--- config.mk ---
export PLATFORM = ihp-sg13g2
export DESIGN_NAME = instruction_decoder
export DESIGN_NICKNAME = d
export VERILOG_FILES = /design/src/rtl/cme341_isa_pkg.sv /design/src/rtl/dst_onehot.sv /design/src/rtl/instruction_decoder.sv
export SDC_FILE = /design/constraint.sdc
export NUM_CORES = 1
export LEC_CHECK = 0
export BUFFER_PORTS_ARGS = -buffer_cell sg13g2_buf_4
export CAP_MARGIN = 25
export CORE_AREA = 18 18 81 84
export CTS_BUF_LIST = sg13g2_buf_8
export DETAILED_ROUTE_END_ITERATION = 16
export DIE_AREA = 0 0 99 102
export GPL_ROUTABILITY_DRIVEN = 1
export PLACE_DENSITY_LB_ADDON = 0.08
export SLEW_MARGIN = 20
export SYNTH_ARGS = -nofsm -noshare
export SYNTH_HDL_FRONTEND = slang
export SYNTH_HIERARCHICAL = 1
export SYNTH_SLANG_ARGS = --single-unit
--- constraint.sdc ---
create_clock -name clk -period 1.97 [get_ports clk]
set_input_delay 0.394 -clock clk [delete_from_list [all_inputs] [get_ports clk]]
set_output_delay 0.394 -clock clk [all_outputs]
set_load 0.005 [all_outputs]
--- src/rtl/cme341_isa_pkg.sv ---
// rtl/cme341_isa_pkg.sv - instruction-set constants shared by the decode stage
// Class prefixes, destination codes, source selects and the reset no-op word.
package cme341_isa_pkg;

    localparam int          IMM_W    = 4;
    localparam logic [7:0]  NOP_WORD = 8'h80;

    localparam logic        CLS_LOAD = 1'b0;
    localparam logic [1:0]  CLS_MOVE = 2'b10;
    localparam logic [2:0]  CLS_ALU  = 3'b110;
    localparam logic [3:0]  CLS_JMP  = 4'hE;
    localparam logic [3:0]  CLS_JNZ  = 4'hF;

    localparam logic [2:0]  DST_X0   = 3'd0;
    localparam logic [2:0]  DST_X1   = 3'd1;
    localparam logic [2:0]  DST_Y0   = 3'd2;
    localparam logic [2:0]  DST_LOOP = 3'd3;
    localparam logic [2:0]  DST_M    = 3'd4;
    localparam logic [2:0]  DST_I    = 3'd5;
    localparam logic [2:0]  DST_DM   = 3'd6;
    localparam logic [2:0]  DST_OREG = 3'd7;

    localparam logic [3:0]  SRC_IMM  = 4'd8;

    typedef enum logic [2:0] {
        ALU_NEG  = 3'd0,
        ALU_SUB  = 3'd1,
        ALU_ADD  = 3'd2,
        ALU_MAC  = 3'd3,
        ALU_MUL  = 3'd4,
        ALU_XOR  = 3'd5,
        ALU_AND  = 3'd6,
        ALU_OR   = 3'd7
    } alu_func_e;

endpackage

--- src/rtl/dst_onehot.sv ---
// rtl/dst_onehot.sv - 3-to-8 one-hot destination decoder with enable
module dst_onehot (
    input  logic       en_i,
    input  logic [2:0] sel_i,
    output logic [7:0] onehot_o
);

    always_comb begin
        onehot_o = 8'h00;
        if (en_i) begin
            onehot_o[sel_i] = 1'b1;
        end
    end

endmodule

--- src/rtl/instruction_decoder.sv ---
// rtl/instruction_decoder.sv - fetch/decode stage: instruction register, decode, zero flag
// Decode is combinational from ir; only ir and the zero flag hold state.
module instruction_decoder
    import cme341_isa_pkg::*;
(
    input  logic             clk,
    input  logic             reset,
    input  logic [7:0]       pm_data,
    input  logic             alu_zero,
    output logic [7:0]       ir,
    output logic             jmp,
    output logic             jmp_nz,
    output logic [3:0]       jmp_addr,
    output logic             dont_jmp,
    output logic [IMM_W-1:0] imm,
    output logic [7:0]       ld_en,
    output logic [3:0]       src_sel,
    output logic [2:0]       alu_func,
    output logic             x_sel,
    output logic             y_sel,
    output logic             alu_en
);

    logic [7:0] ir_q, ir_d;
    logic       zero_q, zero_d;
    logic       is_load, is_move, is_alu, move_live;
    logic [2:0] dst;

    assign ir_d   = pm_data;
    assign zero_d = alu_en ? alu_zero : zero_q;

    always_ff @(posedge clk or posedge reset) begin
        if (reset) begin
            ir_q   <= NOP_WORD;
            zero_q <= 1'b0;
        end else begin
            ir_q   <= ir_d;
            zero_q <= zero_d;
        end
    end

    assign is_load   = (ir_q[7]   == CLS_LOAD);
    assign is_move   = (ir_q[7:6] == CLS_MOVE);
    assign is_alu    = (ir_q[7:5] == CLS_ALU);
    // A move onto its own source is the no-op encoding and must not load.
    assign move_live = is_move && (ir_q[5:3] != ir_q[2:0]);
    assign dst       = is_load ? ir_q[6:4] : ir_q[5:3];

    dst_onehot u_dst_onehot (
        .en_i     (is_load | move_live),
        .sel_i    (dst),
        .onehot_o (ld_en)
    );

    always_comb begin
        src_sel = 4'd0;
        if (is_load) begin
            src_sel = SRC_IMM;
        end else if (move_live) begin
            src_sel = {1'b0, ir_q[2:0]};
        end
    end

    assign alu_en   = is_alu;
    assign alu_func = is_alu ? ir_q[4:2] : 3'd0;
    assign x_sel    = is_alu & ir_q[1];
    assign y_sel    = is_alu & ir_q[0];
    assign jmp      = (ir_q[7:4] == CLS_JMP);
    assign jmp_nz   = (ir_q[7:4] == CLS_JNZ);
    assign jmp_addr = ir_q[3:0];
    assign imm      = ir_q[IMM_W-1:0];
    assign ir       = ir_q;
    assign dont_jmp = zero_q;

endmodule
Word level (Yosys, flattened, before mapping)
Cells that the tools add are included.
- register bits after elaboration: 9
- input bits: 11
- output and inout bits: 37
- word-level logic and storage cells: 22
- magnitude comparators: 2
- equal/unequal tests: 5
- mux-type cells: 7
- bitwise logic cells: 4
- reduce and logical (&&, ||, !) cells: 2
- operators by type and width (kind ; number):
    two-way mux 3 bit ; 3
    equality test 4 bit (second input constant) ; 2
    two-way mux 8 bit ; 1
    < comparator 3 x 4 -> 1 bit (second input constant) ; 1
    two-way mux 4 bit ; 1
    demux 1 bit (select 3 bit) ; 1
    equality test 3 bit (second input constant) ; 1
    greater-or-equal comparator 3 x 1 -> 1 bit (second input constant) ; 1
    != test 3 bit ; 1
    AND 1 bit ; 2
    equality test 2 bit (second input constant) ; 1
    logical AND 1 bit ; 2
    two-way mux 1 bit ; 1
    NOT 1 bit ; 1
    bitwise OR 1 bit ; 1

Logic depth before layout (Yosys ltp)
Gate-level depths: netlist of the first run.
- depth after elaboration: 6
- gate-level depth with buffers: 5
- depth with buffers taken out: 5

Cells and area by module
Netlist of the first run, hierarchy kept.
- modules (own cells, without submodules) (module ; instances ; cells an instance ; area each (um^2)):
    instruction_decoder ; 1 ; 47 ; 832.8
    dst_onehot ; 1 ; 13 ; 119.8

Worst setup path after synthesis of the first run
No wires, ideal clock.
- kind: reg2out
- from: register ir_q[5], in the netlist ir[5]
- to: output ld_en[1]
- data arrival time: 0.763 ns
- setup slack: 0.813 ns
- stages on the path, launching flop included: 6
- path buffers: 0
- cell sequence: dfrbpq_1 -> xor2_1 -> nor3_1 -> o21ai_1 -> nand2_2 -> nor3_1
- longest elaborated chain between the ends: 6
- RTL lines (item ; line ; text):
    from (decl) ; instruction_decoder.sv:24 ; logic [7:0] ir_q, ir_d;
    from (signal assigned) ; instruction_decoder.sv:37 ; ir_q <= ir_d;
    two-way mux 3 bit ; instruction_decoder.sv:47 ; assign dst = is_load ? ir_q[6:4] : ir_q[5:3];
    < comparator 3 x 4 -> 1 bit (implied by the code) / greater-or-equal comparator 3 x 1 -> 1 bit (equally long branches) ; dst_onehot.sv:11 ; onehot_o[sel_i] = 1'b1;
    logical AND 1 bit (implied by the code) ; dst_onehot.sv:11 ;
    two-way mux 1 bit (implied by the code) ; dst_onehot.sv:11 ;
    demux 1 bit (select 3 bit) ; dst_onehot.sv:11 ;
    two-way mux 8 bit * ; dst_onehot.sv:10 ; if (en_i) begin
    to (decl) ; instruction_decoder.sv:16 ; output logic [7:0] ld_en,
Every way passes the cells marked *; elsewhere a longest branch is shown, timed or not.

Worst setup path in the final report of the first run
Same ends and word-level chain as after synthesis.

==> results of run 1 <==
Yosys cell counts:
cell	count
mux2_1	1
and3_1	1
nor3_2	1
buf_1	9
nand2b_1	2
nor2_1	7
nor2b_2	2
inv_1	6
nand2_2	1
buf_8	1
and2_1	5
nor4_1	3
nand2b_2	1
xor2_1	3
nand2_1	2
nor3_1	2
dfrbpq_1	9
o21ai_1	1
mux2_2	3
report_power, final:
| part | switching, W | internal, W | total [W] |
|---|---|---|---|
| clock | 0.0000450 | 0.000113 | 0.000158 |
| combinational | 0.0000305 | 0.0000579 | 0.0000885 |
| sequential | 0.00000973 | 0.000255 | 0.000264 |
| total | 0.0000853 | 0.000426 | 0.000511 |
metrics by stage:
step                power [W]  cells  utilization [%]
floorplan            0.000300     60                -
global placement     0.000356     99             38.9
detailed placement   0.000356     99             38.9
CTS                  0.000516    103             40.8
global route         0.000533    103             40.8
finish               0.000511    103             40.8
logic make-up after synthesis:
logic type | after synthesis | share of synthesized area [%]
compound gates | 1 | 0.952
xor+xnor | 3 | 4.57
buf+inv | 16 | 12.8
flops | 9 | 46.3
mux | 4 | 8.19
simple gates | 27 | 27.2
layer usage:
layer   global-route usage, %  part of all wire (%)
Metal2                   10.1                    57
Metal3                   5.95                    43
Metal4                      0                     0
Metal5                      0                     0
final timing paths:
path / slack (ps) / depth (start not counted) / end / start
hold / removal: 340 / 1 / dont_jmp$_DFFE_PP0P_ / dont_jmp$_DFFE_PP0P_
hold reg to reg: 340 / 1 / dont_jmp$_DFFE_PP0P_ / dont_jmp$_DFFE_PP0P_
min in group asynchronous: 500 / 2 / ir[7]$_DFF_PP1_ / reset
setup reg to reg: 1020 / 4 / dont_jmp$_DFFE_PP0P_ / ir[7]$_DFF_PP1_
max in group asynchronous: 1210 / 3 / ir[6]$_DFF_PP0_ / reset
setup / recovery: 460 / 6 / ld_en[1] / ir[5]$_DFF_PP0_
flip-flops by register name (all words and copies together) (netlist names):
register  count
dont_jmp      1
ir            8
layout make-up:
type / instances / area, um2 / share of cell area (%)
repair buffers: 49 / 697 / 42.6
flip-flops and latches: 9 / 441 / 26.9
multi-input cells: 35 / 390 / 23.8
clock buffers: 3 / 70.8 / 4.32
inverters: 6 / 32.7 / 2.00
clock inverters: 1 / 5.44 / 0.333
==> flow_metrics.py, run 1 <==
metrics = {
    "outcome": {
        "outcome": "complete, no violations",
    },
    "drt": {
        "viasPerCell": 4.65,
        "dr_wl_metal4_um": 0,
        "metal3WireLength_um": 1140,
        "wl_metal2_um": 1520,
        "drc_errors": 0,
        "postRouteAntennaNets": 0,
        "via_count": 479,
        "drt_pass1_iterations": 4,
        "drt_wl_total_um": 2650,
        "wl_per_cell_um": 25.8,
        "drt_iter0_markers": 14,
    },
    "pwr": {
        "irDropWorstVdd_uv": 3250,
        "leakage_nw": 161,
        "power_density_nw_per_um2": 312,
    },
    "global_routing": {
        "antenna_found_initial": 0,
        "grt_usage_pct": 3.90,
        "overflow": 0,
        "grt_pass1_vias": 555,
        "grt_pass1_wl_um": 4070,
        "grt_max_degree": 9,
    },
    "place": {
        "dp_hpwl_um": 2270,
        "place_area_um2": 1560,
        "post-place-ws_ps": 592,
        "place.gp.congestion": 0.542,
        "portBuffers": 47,
    },
    "clock_tree": {
        "h-tree-depth": 1,
        "cts_buffer_depth": 2,
        "clkSinkCount": 9,
        "hold_buffers": 0,
        "root_buffer": "buf_8",
        "cts-resized-gates": 0,
        "clk_latency_ps": 120,
        "postCtsSetupRepairBufs": 0,
        "cts_buffers": 3,
        "clk_pin_slew_worst_paths_ps": 20,
        "cts_tree": "built",
    },
    "cells_and_area": {
        "n_antenna_cell": 0,
        "nets": 115,
        "finalInstanceArea_um2": 1640,
        "layout_common_cells": "47 x buf_4, 9 x dfrbpq_1, 7 x inv_1, 7 x nor2_1, 5 x and2_1",
        "fill_cells": 262,
        "layout-drive-gt1-share_pct": 56.3,
        "syn2layout_area_growth_pct": 71.8,
        "layout_commonest_cell": "buf_4",
    },
    "sta": {
        "fmax_ghz": 0.662,
        "slew_viol_final": 0,
        "worst_pin_slew_ps": 239,
        "whs_ps": 337,
        "setup_slack_ps": 460,
        "fin_skew_ps": 0.647,
        "hold_violations": 0,
        "finalSetupViolations": 0,
        "drv_fanout": 0,
        "finalCritPeriodShare_pct": 76.7,
        "slew-limit-headroom_pct": 90.5,
        "final.setup.tns_ps": 0,
        "rsz0062_at_grt": "no",
        "min_period_ps": 1510,
    },
    "floorplanning": {
        "die_height_um": 102,
        "ios": 48,
        "die_x_um": 99,
        "die_area_um2": 10100,
        "coreArea_um2": 4010,
        "rows": 17,
        "tap_cells": 0,
        "start_util_pct": 23.8,
    },
    "synthesis": {
        "ys_seq_area_share_pct": 46.3,
        "yosys_warnings": 4,
        "synth_area_um2": 953,
        "synth_top_area_share_pct": 46.3,
        "synth_seq_cells": 9,
        "synth_nets": 71,
        "avgSynthCellArea_um2": 15.9,
        "ys_types": 19,
        "yosys.area.top_type": "dfrbpq_1",
        "synth_cells": 60,
        "netlist_top_cells_area": "dfrbpq_1 46%, buf_1 6.9%, mux2_2 6.3%",
    },
    "min_path": {
        "hold_class": "flop to flop",
    },
    "setup_path": {
        "critPathKind": "flop to output port",
        "slowest_stage": "dfrbpq_1",
        "cpLargestDelayFamily": "simple AND/OR/NAND/NOR gates",
        "cp_slowest_stage_delay_ps": 260,
        "cp-end-kind": "output port",
        "required_ps": 1580,
        "crit_arrival_ps": 1120,
        "critPathLaunchType": "flop",
        "worst-path-buf-inv": 1,
        "worstPathCellList": "xor2_1 > nor3_1 > o21ai_1 > nand2_2 > nor3_1 > buf_4",
        "cpMostUsedCell": "nor3_1",
        "cp_max_fo": 7,
    },
    "run": {
        "maxCapViolCount": 0,
    },
}
Power figures use the tool's default switching activity.
==> inputs of run 2 (changes only) <==
clock period = 1.56 ns   (was 1.97 ns; I/O delays follow)
==> run 2 against run 1 <==
Final cell count unchanged; register-to-register slack worse by 410 ps; clock skew shrank 0.56 ps; utilization is 0.091 points higher; sequential share of layout area rose by 0.16 points; clock power rose by 27%; non-clock buffer count unchanged; first-iteration DRC count increased by 50%; critical endpoint unchanged; highest routed layer is now Metal4.
==> flow_metrics.py, run 2 (same netlist as run 1, synthesis figures left out) <==
metrics = {
    "outcome": {
        "outcome": "complete, no violations",
    },
    "global_routing": {
        "overflow": 0,
        "grt_usage_pct": 3.77,
        "grt_max_degree": 8,
        "grt_pass1_vias": 542,
        "antenna_found_initial": 0,
        "grt_pass1_wl_um": 3910,
    },
    "floorplanning": {
        "tap_cells": 0,
        "die_height_um": 102,
        "start_util_pct": 23.8,
        "die_area_um2": 10100,
        "coreArea_um2": 4010,
        "ios": 48,
        "die_x_um": 99,
        "rows": 17,
    },
    "sta": {
        "finalSetupViolations": 0,
        "worst_pin_slew_ps": 225,
        "drv_fanout": 0,
        "fin_skew_ps": 0.0834,
        "fmax_ghz": 0.707,
        "min_period_ps": 1420,
        "finalCritPeriodShare_pct": 90.7,
        "rsz0062_at_grt": "no",
        "hold_violations": 0,
        "setup_slack_ps": 145,
        "slew-limit-headroom_pct": 91.0,
        "final.setup.tns_ps": 0,
        "slew_viol_final": 0,
    },
    "place": {
        "portBuffers": 47,
        "dp_hpwl_um": 2240,
        "post-place-ws_ps": 262,
        "place.gp.congestion": 0.541,
    },
    "min_path": {
        "hold_class": "input pin to flop",
        "min_from": "pm_data[2]",
    },
    "run": {
        "maxCapViolCount": 0,
    },
    "cells_and_area": {
        "largest_reg_flops": 8,
        "syn2layout_area_growth_pct": 72.2,
        "layout_commonest_cell": "buf_4",
        "n_antenna_cell": 0,
        "layout_common_cells": "47 x buf_4, 7 x inv_1, 7 x nor2_1, 7 x dfrbpq_1, 5 x and2_1",
        "nets": 115,
        "layout-drive-gt1-share_pct": 58.3,
    },
    "setup_path": {
        "critPathLaunchType": "flop",
        "rr_startpoint": "ir[6]$_DFF_PP0_",
        "reg2reg_setup_slack_ps": 610,
        "slowest_stage": "dfrbpq_1",
        "required_ps": 1250,
        "crit_start": "ir[2]$_DFF_PP0_",
        "cp-end-kind": "output port",
        "crit_arrival_ps": 1100,
        "cpMostUsedCell": "nor3_1",
        "cp_max_fo": 6,
        "worstPathCellList": "xor2_1 > nor3_1 > o21ai_1 > nand2_2 > nor3_1 > buf_4",
        "cp_slowest_stage_delay_ps": 240,
        "critPathKind": "flop to output port",
    },
    "clock_tree": {
        "cts_buffer_depth": 2,
        "clk_pin_slew_worst_paths_ps": 20,
        "clk_latency_ps": 120,
        "cts_tree": "built",
        "cts_buffers": 3,
        "clkSinkCount": 9,
        "root_buffer": "buf_8",
        "h-tree-depth": 1,
    },
    "drt": {
        "wl_per_cell_um": 24.9,
        "drt_iter0_markers": 21,
        "drt_wl_total_um": 2570,
        "drc_errors": 0,
        "viasPerCell": 4.64,
        "via_count": 478,
        "postRouteAntennaNets": 0,
        "drt_pass1_iterations": 4,
    },
    "pwr": {
        "power_density_nw_per_um2": 394,
        "leakage_nw": 163,
        "power_w": 0.000646,
        "irDropWorstVdd_uv": 4520,
    },
}
run 2: changes by cell type in the layout (fill, tap and decap cells not counted):
cell      previous run  this run
dfrbpq_1             9         7
dfrbpq_2             0         2
run 2: worst max-delay path, delay by kind of cell, from the launching register on:
kind            cells  cell delay (ps)
simple gates        3              300
buf+inv             1              130
compound gates      1              170
flops               1              240
xor+xnor            1              140
run 2: what timing repair did:
action	in CTS	in global routing
setup buffers	0	0
resized for setup	0	2
hold buffers	0	0
endpoints found under the setup margin	0	3
run 2: power breakdown:
group / switching [W] / internal (W)
registers: 0.0000133 / 0.000323
logic: 0.0000365 / 0.0000732
clock network: 0.0000574 / 0.000143
run 2: final timing paths:
| kind | endpoint | cells after the start |
|---|---|---|
| worst max-delay path | ld_en[1] | 6 |
| worst min register to register | dont_jmp$_DFFE_PP0P_ | 1 |
| worst min-delay path | ir[2]$_DFF_PP0_ | 1 |
| worst max register to register | dont_jmp$_DFFE_PP0P_ | 3 |
| max in group asynchronous | ir[0]$_DFF_PP0_ | 3 |
| min in group asynchronous | ir[5]$_DFF_PP0_ | 2 |
run 2: cell type report:
cell class / instances / area (um2)
Sequential cell: 9 / 445
Timing Repair Buffer: 49 / 697
Multi-Input combinational cell: 35 / 390
Inverter: 6 / 32.7
Fill cell: 254 / 2370
Clock inverter: 1 / 5.44
Clock buffer: 3 / 70.8
run 2: stage by stage:
step | area (um2) | instances | hold slack [ps] | utilization [%]
global placement | 1560 | 99 | 316 | 38.9
detailed placement | 1560 | 99 | 318 | 38.9
CTS | 1640 | 103 | 274 | 40.8
finish | 1640 | 103 | 277 | 40.9
floorplan | 953 | 60 | 307 | -
global route | 1640 | 103 | 269 | 40.9
run 2: routing by layer:
metal	routed length, um	track usage (%)	vias to the layer above
Metal1	-	-	276
Metal2	1420	9.69	200
Metal3	1140	5.76	2
Metal4	10	0	0
Metal5	0	0	-
==> inputs of run 3 (changes only) <==
BUFFER_PORTS_ARGS = -buffer_cell sg13g2_buf_2   (was -buffer_cell sg13g2_buf_4)
CELL_PAD_IN_SITES_DETAIL_PLACEMENT = 1   (was not set)
CELL_PAD_IN_SITES_GLOBAL_PLACEMENT = 1   (was not set)
==> run 3 against run 2 <==
Global-route usage is 0.14 points higher; maximum frequency up 1.0%; routed wire length grew 4.4%; die area unchanged; clock-buffer cell count stayed put; total power fell by 4.0%; cell area fell by 16%; combinational power down 23%; first-iteration DRC count down 67%; critical path type unchanged; critical endpoint unchanged; largest cell class is now flip-flops and latches; highest routed layer is now Metal3.
==> flow_metrics.py, run 3 (same netlist as run 1, synthesis figures left out) <==
metrics = {
    "floorplanning": {
        "die_height_um": 102,
        "coreArea_um2": 4010,
        "start_util_pct": 23.8,
        "ios": 48,
        "die_x_um": 99,
        "tap_cells": 0,
        "die_area_um2": 10100,
        "rows": 17,
    },
    "drt": {
        "drt_iter0_markers": 7,
        "wl_per_cell_um": 26.0,
        "postRouteAntennaNets": 0,
        "drt_pass1_iterations": 2,
        "via_count": 493,
        "drc_errors": 0,
        "drt_wl_total_um": 2680,
        "viasPerCell": 4.79,
    },
    "sta": {
        "slew_viol_final": 0,
        "finalCritPeriodShare_pct": 89.8,
        "hold_violations": 0,
        "fin_skew_ps": 0.532,
        "drv_fanout": 0,
        "min_period_ps": 1400,
        "rsz0062_at_grt": "no",
        "fmax_ghz": 0.714,
        "finalSetupViolations": 0,
        "worst_pin_slew_ps": 232,
        "final.setup.tns_ps": 0,
        "slew-limit-headroom_pct": 90.8,
    },
    "clock_tree": {
        "hold_buffers": 0,
        "clk_latency_ps": 120,
        "cts_buffer_depth": 2,
        "cts_tree": "built",
        "cts-resized-gates": 0,
        "clk_pin_slew_worst_paths_ps": 20,
        "cts_buffers": 3,
        "clkSinkCount": 9,
        "postCtsSetupRepairBufs": 0,
        "h-tree-depth": 1,
        "root_buffer": "buf_8",
    },
    "cells_and_area": {
        "largest_reg_flops": 8,
        "instances_no_fill": 103,
        "layout-drive-gt1-share_pct": 56.3,
        "layout_common_cells": "47 x buf_2, 9 x dfrbpq_1, 7 x inv_1, 7 x nor2_1, 5 x and2_1",
        "nets": 115,
        "syn2layout_area_growth_pct": 45.0,
        "fill_cells": 313,
        "layout_commonest_cell": "buf_2",
        "finalInstanceArea_um2": 1380,
        "n_antenna_cell": 0,
    },
    "outcome": {
        "outcome": "complete, no violations",
    },
    "setup_path": {
        "critPathKind": "flop to output port",
        "reg2reg_depth": 4,
        "cp_max_fo": 7,
        "reg2reg_setup_slack_ps": 620,
        "rr_startpoint": "ir[7]$_DFF_PP1_",
        "crit_arrival_ps": 1090,
        "critPathLaunchType": "flop",
        "r2r-end": "dont_jmp$_DFFE_PP0P_",
        "crit_start": "ir[5]$_DFF_PP0_",
        "cp-end-kind": "output port",
        "required_ps": 1250,
    },
    "place": {
        "dp_hpwl_um": 2310,
        "portBuffers": 47,
        "place.gp.congestion": 0.535,
        "dp_cells": 99,
        "place_area_um2": 1300,
    },
    "min_path": {
        "hold_path_depth": 1,
        "hold_class": "input pin to flop",
        "holdPathEnd": "ir[1]$_DFF_PP0_",
        "min_from": "pm_data[1]",
    },
    "global_routing": {
        "grt_pass1_vias": 599,
        "grt_max_degree": 8,
        "overflow": 0,
        "grt_usage_pct": 3.90,
        "antenna_found_initial": 0,
        "grt_pass1_wl_um": 4100,
    },
    "pwr": {
        "irDropWorstVdd_uv": 5360,
        "leakage_nw": 162,
        "power_density_nw_per_um2": 450,
    },
    "run": {
        "maxCapViolCount": 0,
    },
}
run 3: cell types whose count changed in the layout (fill, tap and decap cells not counted):
cell and delta:
buf_2 +47, buf_4 -47, dfrbpq_1 +2, dfrbpq_2 -2
run 3: critical path, cell delays in order (launching register included):
cell      delay (ps)
dfrbpq_1         260
xor2_1           150
nor3_1            80
o21ai_1          160
nand2_2          100
nor3_1           110
buf_2            110
run 3: area by class of cell:
class / count / area [um2] / share of cell area [%]
clock inverter: 1 / 5.44 / 0.394
clock buffer: 3 / 70.8 / 5.12
timing repair buffer: 49 / 441 / 31.9
inverter: 6 / 32.7 / 2.37
sequential: 9 / 441 / 31.9
multi-input combinational: 35 / 390 / 28.3
run 3: worst max path at each step:
stage,to,depth (start not counted)
floorplan,ld_en[1],5
global placement,ld_en[1],6
detailed placement,ld_en[1],6
CTS,ld_en[1],6
global route,ld_en[1],6
finish,ld_en[1],6
run 3: per-stage QoR:
stage | util [%] | worst slack [ps] | total power, W | hold slack (ps)
final | 34.4 | 159 | 0.000621 | 276
after global routing | 34.4 | 17.2 | 0.000650 | 269
after CTS | 34.4 | 148 | 0.000629 | 272
after detailed placement | 32.5 | 292 | 0.000423 | 312
after global placement | 32.5 | 328 | 0.000423 | 310
after floorplan | - | 485 | 0.000378 | 307
run 3: per-layer routing:
metal   part of all wire, %  up-vias  global-route usage [%]  wire [um]
Metal2                   51      216                    9.12       1370
Metal1                    -      277                       -          -
Metal4                    0        0                       0          0
Metal3                   49        0                    6.69       1310
Metal5                    0        -                       0          0
run 3: report_power, final:
part | total [W] | switching, W | internal (W)
Clock | 0.000203 | 0.0000593 | 0.000143
Sequential | 0.000333 | 0.0000119 | 0.000321
Combinational | 0.0000849 | 0.0000361 | 0.0000488
